[src/rtl/romulus_key_ctrl.sv]
// Romulus key controller: loads the key from SDI into the datapath key register and handles ACTKEY.
// Optional header length check: define ROMULUS_KEY_LEN_CHECK_EN.
module romulus_key_ctrl #(
   parameter int BUSW     = 32,
   parameter int KEYBYTES = 16
) (
   input  logic            clk,
   input  logic            rst,
   input  logic [BUSW-1:0] sdi_data,
   input  logic            sdi_valid,
   output logic            sdi_ready,
   output logic [BUSW-1:0] key_data,
   output logic [1:0]      key_addr,
   output logic            key_we,
   output logic            key_valid,
   input  logic            actkey_req,
   output logic            actkey_ack,
   output logic            key_update,
   output logic            busy,
   output logic            err
);

   localparam int         NW       = KEYBYTES / (BUSW / 8);
   localparam logic [1:0] LAST     = 2'(NW - 1);
   localparam logic [3:0] OP_LDKEY = 4'h4;
   localparam logic [3:0] HDR_KEY  = 4'hC;

   typedef enum logic [1:0] {S_INST, S_HDR, S_KEY, S_DRAIN} state_t;

   state_t     state, state_n;
   logic [1:0] cnt, cnt_n;
   logic       accept, wr_key, hdr_err, ack_n, ack_hold;
`ifdef ROMULUS_KEY_LEN_CHECK_EN
   logic [14:0] drain, drain_n;
`endif

   assign sdi_ready = !rst;
   assign accept    = sdi_valid && sdi_ready;
   assign busy      = (state != S_INST);

   // NOTE: sequential state uses non-blocking assignments so every register samples pre-edge values.
   always_ff @(posedge clk) begin
      if (rst) begin
         state <= S_INST;
         cnt   <= '0;
`ifdef ROMULUS_KEY_LEN_CHECK_EN
         drain <= '0;
`endif
      end else begin
         state <= state_n;
         cnt   <= cnt_n;
`ifdef ROMULUS_KEY_LEN_CHECK_EN
         drain <= drain_n;
`endif
      end
   end

   // NOTE: every output of this block gets a default first, so no path can infer a latch.
   always_comb begin
      state_n = state;
      cnt_n   = cnt;
      wr_key  = 1'b0;
      hdr_err = 1'b0;
`ifdef ROMULUS_KEY_LEN_CHECK_EN
      drain_n = drain;
`endif
      case (state)
         S_INST: begin
            if (accept && sdi_data[31:28] == OP_LDKEY) state_n = S_HDR;
         end
         S_HDR: begin
            if (accept) begin
               if (sdi_data[31:28] != HDR_KEY) begin
                  hdr_err = 1'b1;
                  state_n = S_INST;
`ifdef ROMULUS_KEY_LEN_CHECK_EN
               end else if (sdi_data[15:0] != 16'(KEYBYTES)) begin
                  hdr_err = 1'b1;
                  drain_n = 15'(({1'b0, sdi_data[15:0]} + 17'd3) >> 2);
                  state_n = (sdi_data[15:0] == 16'd0) ? S_INST : S_DRAIN;
`endif
               end else begin
                  state_n = S_KEY;
                  cnt_n   = '0;
               end
            end
         end
         S_KEY: begin
            if (accept) begin
               wr_key = 1'b1;
               if (cnt == LAST) begin
                  state_n = S_INST;
                  cnt_n   = '0;
               end else begin
                  cnt_n = cnt + 2'd1;
               end
            end
         end
         S_DRAIN: begin
`ifdef ROMULUS_KEY_LEN_CHECK_EN
            if (accept) begin
               drain_n = drain - 15'd1;
               if (drain == 15'd1) state_n = S_INST;
            end
`else
            state_n = S_INST;
`endif
         end
         default: state_n = S_INST;
      endcase
   end

   // One ack per request: ack_hold blocks re-acking until the decoder drops the level.
   assign ack_n = actkey_req && key_valid && (state == S_INST || state == S_HDR)
                  && !actkey_ack && !ack_hold;

   // NOTE: key_data is reset too, so a stale key word never appears on the bus after reset.
   always_ff @(posedge clk) begin
      if (rst) begin
         key_we     <= 1'b0;
         key_data   <= '0;
         key_addr   <= '0;
         key_valid  <= 1'b0;
         actkey_ack <= 1'b0;
         key_update <= 1'b0;
         ack_hold   <= 1'b0;
         err        <= 1'b0;
      end else begin
         key_we <= wr_key;
         if (wr_key) begin
            key_data <= sdi_data;
            key_addr <= cnt;
         end
         if (wr_key && cnt == 2'd0)             key_valid <= 1'b0;
         else if (key_we && key_addr == LAST)   key_valid <= 1'b1;
         if (hdr_err) err <= 1'b1;
         actkey_ack <= ack_n;
         key_update <= ack_n;
         if (!actkey_req) ack_hold <= 1'b0;
         else if (ack_n)  ack_hold <= 1'b1;
      end
   end

endmodule

[config.mk]
export PLATFORM = asap7
export DESIGN_NAME = romulus_key_ctrl
export DESIGN_NICKNAME = d
export VERILOG_FILES = /design/src/rtl/romulus_key_ctrl.sv
export SDC_FILE = /design/constraint.sdc
export NUM_CORES = 1
export LEC_CHECK = 0
export ABC_AREA = 1
export BUFFER_PORTS_ARGS = -buffer_cell BUFx4_ASAP7_75t_R
export CAP_MARGIN = 20
export CORE_AREA = 1 1 8.2 8.4
export CORNER = TC
export DETAILED_ROUTE_END_ITERATION = 8
export DIE_AREA = 0 0 9.2 9.4
export GPL_TIMING_DRIVEN = 0
export PLACE_DENSITY = 0.84
export SLEW_MARGIN = 20
export SYNTH_ARGS = -nofsm -noshare
export SYNTH_HDL_FRONTEND = slang
export SYNTH_SLANG_ARGS = --single-unit
export TNS_END_PERCENT = 50
[constraint.sdc]
# times in ps, capacitances in fF
create_clock -name clk -period 370 [get_ports clk]
set_input_delay 55.5 -clock clk [delete_from_list [all_inputs] [get_ports clk]]
set_output_delay 55.5 -clock clk [all_outputs]
set_load 5 [all_outputs]
Yosys cells after proc, flatten, opt, wreduce, memory -nomap -nowiden
Cells that the tools add are included.
{ "classes": {"addsub": 1, "mul": 0, "div": 0, "n_lt_le_gt_ge": 0, "eq_ne": 12, "shifts": 0, "muxes": 16, "n_bitwise": 1, "reduce_logical": 20} }
{ "ops": {"columns": ["op", "n"], "rows": [
  ["$mux W2", 9],
  ["$ne A2 B2 Y1 const B", 5],
  ["$eq A2 B2 Y1 const B", 4],
  ["$logic_and A1 B1 Y1", 8],
  ["$pmux W2 S4", 1],
  ["$reduce_and A4 Y1", 2],
  ["$mux W1", 5],
  ["$eq A4 B3 Y1 const B", 1],
  ["$logic_not A2 Y1", 2],
  ["$ne A4 B4 Y1 const B", 1],
  ["$pmux W2 S2", 1],
  ["$reduce_bool A2 Y1", 2],
  ["$reduce_or A2 Y1", 2],
  ["$logic_not A1 Y1", 3],
  ["$add A2 B1 Y2 const B", 1],
  ["$eq A2 B1 Y1 const B", 1],
  ["$logic_or A1 B1 Y1", 1],
  ["$not A1 Y1", 1]
]} }
{ "word_totals": {"reg_bits": 43, "latch_bits": 0, "ram_bits": 0, "mem_bits_ro": 0, "input_bits": 36, "output_inout_bits": 41, "wordCells": 59, "memories": 0} }

Logic depth before layout (Yosys ltp)
Gate-level depths: netlist of run 1.
{ "logic_depth": {"depth_word": 6, "mapped_depth": 8} }

Worst setup path before layout of run 1
OpenSTA, ideal clock, no wires.
{ "synth_timing": {"path_kind": "flip-flop to flip-flop", "start": "reg state[1]", "end": "reg key_data[0]", "setup_ps": 17.1, "arrival_time_ps": 202.0, "t_required_ps": 352.9, "path_slack_ps": 150.9, "path_stages_with_launch": 8, "path_buffers": 1, "path_cell_list": "DFFHQNx1 > INVx2 > NAND2x1 > NOR2x2 > INVx4 > BUFx6f > AND3x1 > AO21x2"} }
{ "synth_between": {"elab_chain_len": 2} }
{ "synth_lines": {"columns": ["element", "line_no", "source"], "rows": [
  ["from (decl)", "30", "state_t state, state_n;"],
  ["from (signal assigned)", "50", "state <= state_n;"],
  ["$eq A2 B2 Y1", "67", "case (state)"],
  ["$mux W1", "67", null],
  ["to (signal assigned)", "131", "key_data <= sdi_data;"],
  ["to (decl)", "12", "output logic [BUSW-1:0] key_data,"]
]} }
Every way passes these cells.
A chain may end at the register's enable or synchronous reset.

Final worst setup path of run 1
{ "layout_timing": {"start": "reg state[0]", "end": "out busy"} }
{ "layout_between": {"elab_chain_len": 1} }
{ "layout_lines": {"columns": ["element", "line_no", "source"], "rows": [
  ["$reduce_bool A2 Y1", "39", "assign busy = (state != S_INST);"],
  ["to (decl)", "19", "output logic busy,"]
]} }
Every way passes these cells.

==> run metrics, run 1 <==
synthesis-to-layout area growth=36.99%; Switching Fraction=0.2250; Max Fclk=4.001 GHz; Initial Utilization=0.5196; Placed Instance Area=36.23 um^2; Placeable Area=between 50 and 60 um^2; Syn Nets=approximately 250; Clock Skews=4.518 ps; largest net degree at the start of global routing=14; crit start category=flip-flop; DR WL/cell=~1.4 um; setup TNS=0 ps; post-layout minimum cycle time=approximately 250 ps; Yosys cell types=26; leak pwr=roughly 43 nW; final-report hold violation count=0; htree depth=2; Die H=~9.4 um; reg-to-reg setup timing slack=around 130 ps; Worst Path Required=315 ps; Seq pwr share=0.594; Hold Path Sink=state[0]; RePlAce Congestion=a little over 0.5; CP max FO=5; Worst-path clk slew=38 ps; Synth Warn #=1; RSZ-0062 raised after global routing=false; Filler cells=~280; GRT Total Usage=0.07703; number of max-cap violations=0; Vias/cell=approximately 5.6; root buf cell=BUFx2; n_diodes=0; post-route cell area=36.99 um^2; switching pwr=0.00005166 W; Worst Hold Path Cells=2; Critical Path Sink Type=output port; post-route ant nets=0; Rel. slew slack=0.8404; Power Dens Cells=6207 nW/um^2; HP Start=rst; Syn Inst Count=215; WS Path Type=reg2out; DRC=0; Routed WL=506 um; Slew @ Worst Pin=51.08 ps; startpoint of the worst-slack reg-to-reg timing path=state[1]; FF-to-FF End=key_data[6]; final net count=333; CTS resizes=0; Tcrit/Tclk final=0.6755; Seq cells post-synth=43; drt pass-1 iters=2; most frequent cells in the layout=BUFx4, INVx1, DFFHQNx1; P_int=0.0001779 W; Hold-fix buffers, CTS=0; worst-skew pair later-pin latency=54 ps; post-DP HPWL=just over 400 um; Overall Power=around 0.00023 W; first-pass GRT wire length=861 um; share of layout cells above drive strength 1=0.4597; Die Span X=9.200 um; FF-to-FF path depth=7; Overflow after GRT=0; setup violators final=0; clock power share=0.329; commonest non-fill, non-tap cell in the layout=BUFx4; status=complete, no violations; CTS Buffer Depth=2; vias in the first global route=2039; Worst Setup Slack, final=120.1 ps; M4 WL=45 um; sequential area share after synthesis=0.4644; TritonCTS clock tree=built; worst slack, placed=127.9 ps; I/O pins=77; FP Rows=27; max-slew violation count=0; combinational power share=0.078; WL M3=225 um; die area=86.48 um^2; via count=1988; Top Metal Used=M5; CTS buffer count=5; setup bufs post-CTS=0; Port Buffers=75; Hold Crit Class=in2reg; Worst Path Arrival=roughly 200 ps; Syn Std Cell Area=27.00 um^2; DRT M2 WL=195 um; clk sinks=43; Max VDD drop=1.626 mV; syn_area_per_cell=0.1256 um^2; Iter 0 DRT Violations=26
==> registers in the layout, summed over array words and instances, names as in the netlist <==
| name | cells |
|---|---|
| key_addr | 2 |
| cnt | 2 |
| key_we | 1 |
| state | 2 |
| key_data | 32 |
| err | 1 |
| ack_hold | 1 |
| key_valid | 1 |
| key_update | 1 |
==> worst max path at each step <==
| stage | slack, ps | cells after the start | endpoint | from |
|---|---|---|---|---|
| detailed placement | 128 | 5 | sdi_ready | rst |
| finish | 120 | 2 | busy | state[0] |
| floorplan | 151 | 7 | key_data[0] | state[1] |
| global placement | 128 | 5 | sdi_ready | rst |
| global route | 111 | 2 | busy | state[0] |
| CTS | 118 | 2 | busy | state[0] |
==> power by group through the flow <==
stage	registers, W	logic, W	clock network [W]
CTS	0.000136	0.0000179	0.0000765
floorplan	0.000143	0.00000621	0
finish	0.000136	0.0000178	0.0000755
global placement	0.000143	0.0000178	0
detailed placement	0.000143	0.0000179	0
global route	0.000136	0.0000185	0.0000803
==> cell type report <==
type	count	area (um^2)	share of cell area
Clock buffer	7	0.6853	0.01853
Inverter	49	2.260	0.06110
Buffer	13	1.487	0.04020
Multi-Input combinational cell	110	10.72	0.2897
Clock inverter	1	0.07290	0.001971
Sequential cell	43	12.54	0.3390
Tap cell	54	1.575	0.04257
Timing Repair Buffer	75	7.655	0.2069
==> synth_stat cells <==
master | instances | area (um^2)
OAI21x1 | 3 | 0.3499
INVx4 | 1 | 0.08748
AND3x1 | 33 | 2.887
OR3x1 | 2 | 0.1750
AOI21x1 | 6 | 0.6998
AOI211x1 | 1 | 0.1750
INVx2 | 1 | 0.05832
AO21x2 | 29 | 2.960
NAND2x2 | 1 | 0.1458
AND2x2 | 2 | 0.1750
INVx1 | 46 | 2.012
DFFHQNx1 | 43 | 12.54
NOR2x2 | 1 | 0.1458
BUFx6f | 6 | 0.8748
OA21x2 | 4 | 0.4082
OA211x2 | 1 | 0.1166
NOR2x1 | 11 | 0.9623
INVx5 | 1 | 0.1021
BUFx2 | 4 | 0.2916
NOR3x1 | 1 | 0.1604
BUFx4f | 2 | 0.2333
OR4x1 | 1 | 0.1021
BUFx3 | 1 | 0.08748
AND5x1 | 1 | 0.1166
AO21x1 | 3 | 0.2624
NAND2x1 | 10 | 0.8748
==> metrics by stage <==
step           hold WS, ps  cells  utilization
6_report             4.415    352       0.7118
5_1_grt             0.5676    352       0.7118
4_1_cts              3.425    352       0.7118
3_5_place_dp         59.44    344       0.6973
3_3_place_gp         58.44    344       0.6973
2_1_floorplan        56.16    215            -
==> kinds of logic (layout without fill, tap and decap cells) <==
family,after synthesis,in the layout,synth area share
AND/OR/NAND/NOR,63,63,0.2127
buffers and inverters,62,145,0.1388
flip-flops,43,43,0.4644
AO/OA/AOI/OAI,47,47,0.1841
==> per-layer routing <==
metal,track usage,up-vias
M7,0,-
M6,0,0
M2,0.1581,980
M1,-,836
M3,0.1488,123
M4,0.03167,49
M5,0.03932,0
==> worst max-delay path, stage by stage (launching register included) <==
cell,delay [ps]
DFFHQNx1,75
NAND2x1,29
BUFx4,35
Note: power is estimated with default switching activity, not from simulation.
==> run 2, diff against run 1 <==
- CORE_AREA: 1 1 8.2 8.4 -> 1 1 8.9 9.1
- DIE_AREA: 0 0 9.2 9.4 -> 0 0 9.9 10.1
- PLACE_DENSITY: 0.84 -> 0.75
- clock period: 370 -> 205 ps (I/O delays scaled with it)
==> run 2 against run 1 <==
Effect of this change: the run now ends with negative setup slack unresolved; sequential share of layout area is 2.5 points lower; clock-buffer cell count shrank 1; worst setup slack worse by 130 ps; core utilization down 6.0 points.
==> run metrics, run 2 (synthesis results as in run 1) <==
CTS buffer count=5 (unchanged); via count=2117 (was 1988); most frequent cells in the layout=BUFx4, INVx1, DFFHQNx1 (unchanged); vias in the first global route=2068 (was 2039); Critical Path Sink Type=flip-flop (was output port); post-route ant nets=0 (unchanged); drt pass-1 iters=2 (unchanged); Clock Skews=5.618 ps (was 4.518 ps); WS Path Type=reg2reg (was reg2out); Worst Hold Path Cells=3 (was 2); Worst-path clk slew=36 ps (was 38 ps); final-report hold violation count=0 (unchanged); Die H=10.10 um (was 9.400 um); worst-skew pair later-pin latency=55 ps (was 54 ps); largest net degree at the start of global routing=13 (was 14); crit path capture=key_data[0] (was busy); Overall Power=0.0003979 W (was 0.0002296 W); I/O pins=77 (unchanged); Switching Fraction=0.2356 (was 0.2250); clk sinks=43 (unchanged); CP max FO=10 (was 5); share of layout cells above drive strength 1=0.5345 (was 0.4597); reg-to-reg setup timing slack=-13 ps (was 132 ps); startpoint of the worst-slack reg-to-reg timing path=state[0] (was state[1]); Tcrit/Tclk final=1.065; Iter 0 DRT Violations=20 (was 26); TritonCTS clock tree=built (unchanged); M4 WL=41 um (was 45 um); hold slack=3.417 ps (was 4.415 ps); Hold Crit Class=in2reg (unchanged); DP Cell Count=348 (was 344); footprint of the multi-input gates=10.89 um^2 (was 10.72 um^2); leak pwr=46.99 nW (was 42.94 nW); Worst Path Arrival=261 ps (was 194 ps); Top Metal Used=M5 (unchanged); first-pass GRT wire length=905 um (was 861 um); RSZ-0062 raised after global routing=true (was false); Die Span X=9.900 um (was 9.200 um); Critical path origin=state[0] (unchanged); final net count=369 (was 333); post-route cell area=39.96 um^2 (was 36.99 um^2); Vias/cell=5.414 (was 5.648); failing checks=negative setup slack; Seq pwr share=0.618 (was 0.594); crit start category=flip-flop (unchanged); root buf cell=BUFx2 (unchanged); Placeable Area=61.31 um^2 (was 51.96 um^2); Initial Utilization=0.4404 (was 0.5196); DRC=0 (unchanged); CTS Buffer Depth=2 (unchanged); FP Rows=29 (was 27); Reg area=12.55 um^2 (was 12.54 um^2); number of max-cap violations=0 (unchanged); worst slack, placed=-25.79 ps (was 127.9 ps); Overflow after GRT=0 (unchanged); commonest non-fill, non-tap cell in the layout=BUFx4 (unchanged); Worst Setup Slack, final=-13.35 ps (was 120.1 ps); Routed WL=562 um (was 506 um); FF-to-FF End=key_data[0] (was key_data[6]); Max VDD drop=2.886 mV (was 1.626 mV); FF-to-FF path depth=7 (unchanged); GRT Total Usage=0.07043 (was 0.07703); max-slew violation count=0 (unchanged); Finished Layout Cells=391 (was 352); die area=99.99 um^2 (was 86.48 um^2); Max Fclk=4.580 GHz; post-layout minimum cycle time=218.4 ps; P_int=0.0003041 W (was 0.0001779 W); Worst Path Required=248 ps (was 315 ps); WL M3=253 um (was 225 um); register with the most flip-flops=key_data (unchanged); htree depth=2 (unchanged); Power Dens Cells=9957 nW/um^2 (was 6207 nW/um^2); Placed Instance Area=36.41 um^2 (was 36.23 um^2); status=complete, but fails checks (was complete, no violations); DR WL/cell=1.437 um (was 1.438 um); setup violators final=39 (was 0); Slew @ Worst Pin=47.16 ps (was 51.08 ps); max reg flops=32 (unchanged); RePlAce Congestion=0.5068 (was 0.5080); switching pwr=0.00009374 W (was 0.00005166 W); Rel. slew slack=0.8526 (was 0.8404); Port Buffers=75 (unchanged); Filler cells=336 (was 279); n_diodes=0 (unchanged); clock power share=0.276 (was 0.329); synthesis-to-layout area growth=48.00% (was 36.99%); post-DP HPWL=418.2 um (was 403.3 um); combinational power share=0.106 (was 0.078); DRT M2 WL=232 um (was 195 um)
run 2: layout make-up:
class | count | share of cell area
Timing Repair Buffer | 111 | 0.2634
Tap cell | 58 | 0.04232
Clock inverter | 1 | 0.001824
Inverter | 49 | 0.05728
Multi-Input combinational cell | 110 | 0.2725
Clock buffer | 6 | 0.01094
Sequential cell | 43 | 0.3141
Buffer | 13 | 0.03758
run 2: power by group through the flow:
stage               clock network (W)  registers, W   logic, W
finish                       0.000110      0.000246  0.0000422
global route                 0.000118      0.000246  0.0000442
CTS                          0.000112      0.000246  0.0000385
detailed placement                  0      0.000258  0.0000323
global placement                    0      0.000258  0.0000322
floorplan                           0      0.000258  0.0000112
run 2: stage by stage:
stage,setup TNS [ps],utilization
final,-413.3,0.6518
after global routing,-731.7,0.6518
after CTS,-408.8,0.6369
after detailed placement,-763.9,0.5938
after global placement,-720.3,0.5938
after floorplan,-346.9,-
run 2: what timing repair did:
| item | 4_1_cts | 5_1_grt |
|---|---|---|
| resized for setup | 8 | 2 |
| endpoints found under the setup margin | 40 | 41 |
| setup buffers | 7 | 0 |
| hold buffers | 17 | 12 |
| endpoints found under the hold margin | 20 | 12 |
| pin swaps | 6 | 3 |
run 2: how the worst min path moves through the flow:
stage,slack [ps],from,endpoint
after floorplan,39,sdi_data[19],key_data[19]
after global placement,45,rst,state[0]
after detailed placement,45,rst,state[1]
after CTS,0.07,sdi_data[10],key_data[10]
after global routing,0.8,actkey_req,ack_hold
final,3,rst,state[0]
run 2: worst max-delay path, stage by stage (launching register included):
cell	delay [ps]
DFFHQNx2	73
BUFx6f	24
NAND2x2	13
NOR2x2	16
INVx4	16
BUFx6f	23
AND3x1	25
AO21x2	17
run 2: metal layers:
| metal | vias to the layer above | global-route usage |
|---|---|---|
| M3 | 106 | 0.1286 |
| M7 | - | 0 |
| M5 | 0 | 0.02890 |
| M1 | 907 | - |
| M2 | 1062 | 0.1602 |
| M4 | 42 | 0.02879 |
| M6 | 0 | 0 |
==> run 3, diff against run 2 <==
- clock period: 205 -> 195 ps (I/O delays scaled with it)
==> run 3 against run 2 <==
Effect of this change: non-clock buffer count is 3 higher; largest cell class unchanged; the run still ends with negative setup slack unresolved; first-iteration DRC count increased by 20%; largest power group unchanged; clock power grew 4%; routed wire length decreased by 2.0%; register-to-register slack lost 12 ps; sequential share of layout area fell by 0.13 points; global-route usage up 0.12 points; critical endpoint is now key_data[24]; critical path depth stayed put; clock skew decreased by 1.2 ps; final area is 0.40% higher.
==> run metrics, run 3 (synthesis results as in run 1) <==
status=complete, but fails checks (unchanged); failing checks=negative setup slack (unchanged); M4 usage=0.02920 (was 0.02879); post-layout minimum cycle time=220.5 ps (was 218.4 ps); synthesis-to-layout area growth=48.60% (was 48.00%); post-DP HPWL=418.2 um (unchanged); final net count=372 (was 369); RePlAce Congestion=0.5068 (unchanged); clk sinks=43 (unchanged); number of max-cap violations=0 (unchanged); final-report hold violation count=0 (unchanged); DRC=0 (unchanged); GRT Total Usage=0.07159 (was 0.07043); Critical Path Stages=7 (unchanged); global-route M2 utilization=0.1606 (was 0.1602); die area=99.99 um^2 (unchanged); slowest cell delay on critical path=73 ps (about the same); delay-heaviest family, CP=flip-flops (unchanged); Filler cells=340 (was 336); drt pass-1 iters=3 (was 2); Power Dens Cells=10420 nW/um^2 (was 9957 nW/um^2); Buf/Inv on CP=3 (unchanged); Hold Crit Class=in2reg (unchanged); Overall Power=0.0004182 W (was 0.0003979 W); Placeable Area=61.31 um^2 (unchanged); Vias/cell=5.391 (was 5.414); most frequent cells in the layout=BUFx4, INVx1, BUFx2, DFFHQNx1, AND3x1 (was BUFx4, INVx1, DFFHQNx1); first-pass GRT wire length=919 um (was 905 um); n_diodes=0 (unchanged); M3 GRT Util=0.1362 (was 0.1286); crit-path cells=INVx2 > NAND2x2 > NOR2x2 > INVx4 > BUFx6f > AND3x1 > AO21x2 (was BUFx6f > NAND2x2 > NOR2x2 > INVx4 > BUFx6f > AND3x1 > AO21x2); Port Buffers=75 (unchanged); startpoint of the worst-slack reg-to-reg timing path=state[1] (was state[0]); root buf cell=BUFx2 (unchanged); Tcrit/Tclk final=1.131 (was 1.065); Die Span X=9.900 um (unchanged); CTS Buffer Depth=2 (unchanged); Overflow after GRT=0 (unchanged); Iter 0 DRT Violations=24 (was 20); max-slew violation count=0 (unchanged); max reg flops=32 (unchanged); post-route cell area=40.12 um^2 (was 39.96 um^2); Worst Path Required=238 ps (was 248 ps); htree depth=2 (unchanged); Critical Path Sink Type=flip-flop (unchanged); Most Used Layer, Global Route=M2 (unchanged); M4 WL=45 um (was 41 um); Initial Utilization=0.4404 (unchanged); FP Rows=29 (unchanged); crit path capture=key_data[24] (was key_data[0]); share of layout cells above drive strength 1=0.5268 (was 0.5345); Worst Setup Slack, final=-25.48 ps (was -13.35 ps); setup TNS=-813.7 ps (was -413.3 ps); Worst Path Arrival=263 ps (was 261 ps); WS Path Type=reg2reg (unchanged); DR WL/cell=1.398 um (was 1.437 um); FF-to-FF End=key_data[24] (was key_data[0]); Worst-path clk slew=37 ps (was 36 ps); via count=2124 (was 2117); Clock Skews=4.430 ps (was 5.618 ps); TritonCTS clock tree=built (unchanged); commonest non-fill, non-tap cell in the layout=BUFx4 (unchanged); Placed Instance Area=36.41 um^2 (unchanged); RSZ-0062 raised after global routing=true (unchanged); worst-skew pair later-pin latency=53 ps (was 55 ps); footprint of the multi-input gates=10.77 um^2 (was 10.89 um^2); Routed WL=551 um (was 562 um); Rel. slew slack=0.8552 (was 0.8526); DRT M2 WL=228 um (was 232 um); Reg area=12.55 um^2 (unchanged); Slew @ Worst Pin=46.35 ps (was 47.16 ps); Max VDD drop=2.836 mV (was 2.886 mV); leak pwr=47.14 nW (was 46.99 nW); largest net degree at the start of global routing=13 (unchanged); slowest stage cell, crit path=DFFHQNx1 (was DFFHQNx2); post-route ant nets=0 (unchanged); register with the most flip-flops=key_data (unchanged); worst slack, placed=-35.79 ps (was -25.79 ps); vias in the first global route=2091 (was 2068); CP max FO=10 (unchanged); Die H=10.10 um (unchanged); Critical path origin=state[1] (was state[0]); reg-to-reg setup timing slack=-25 ps (was -13 ps); CTS buffer count=5 (unchanged); I/O pins=77 (unchanged); crit start category=flip-flop (unchanged); setup violators final=39 (unchanged); Max Fclk=4.536 GHz (was 4.580 GHz); FF-to-FF path depth=7 (unchanged); WL M3=251 um (was 253 um)
-- run 3: cell type report --
type / instances / share of cell area
plain buffers: 13 / 0.03743
multi-input cells: 110 / 0.2685
flip-flops and latches: 43 / 0.3129
repair buffers: 114 / 0.2700
inverters: 49 / 0.05632
well taps: 58 / 0.04215
clock buffers: 6 / 0.01090
clock inverters: 1 / 0.001817
-- run 3: worst min-delay path by stage --
stage / from / endpoint / slack [ps] / cells after the start
finish: sdi_data[28] / key_data[28] / 4 / 2
global route: sdi_data[28] / key_data[28] / 0.01 / 2
CTS: rst / state[1] / 0.9 / 3
detailed placement: rst / state[1] / 44 / 2
global placement: rst / state[0] / 44 / 2
floorplan: sdi_data[19] / key_data[19] / 37 / 1
-- run 3: timing repair --
item	4_1_cts	5_1_grt
endpoints found under the hold margin	32	5
resized for setup	7	4
pin swaps	6	2
endpoints found under the setup margin	42	46
hold buffers	29	4
cloned	0	0
setup buffers	5	1
-- run 3: power breakdown --
part	internal, W	leakage [nW]	total, W	switching, W
sequential	0.000259	9.45	0.000259	0.0000000921
clock	0.0000335	0.486	0.000114	0.0000805
combinational	0.0000286	37.2	0.0000455	0.0000169
total	0.000321	47.1	0.000418	0.0000974
-- run 3: routing by layer --
metal | share of wire | vias up
M1 | - | 913
M2 | 0.41 | 1057
M3 | 0.46 | 114
M4 | 0.082 | 40
M5 | 0.047 | 0
M6 | 0 | 0
M7 | 0 | -
-- run 3: metrics by stage --
stage / hold slack [ps] / instances / util
after floorplan: 37.45 / 215 / -
after global placement: 43.87 / 348 / 0.5938
after detailed placement: 43.90 / 348 / 0.5938
after CTS: 0.9152 / 389 / 0.6468
after global routing: 0.01132 / 394 / 0.6545
final: 3.820 / 394 / 0.6545
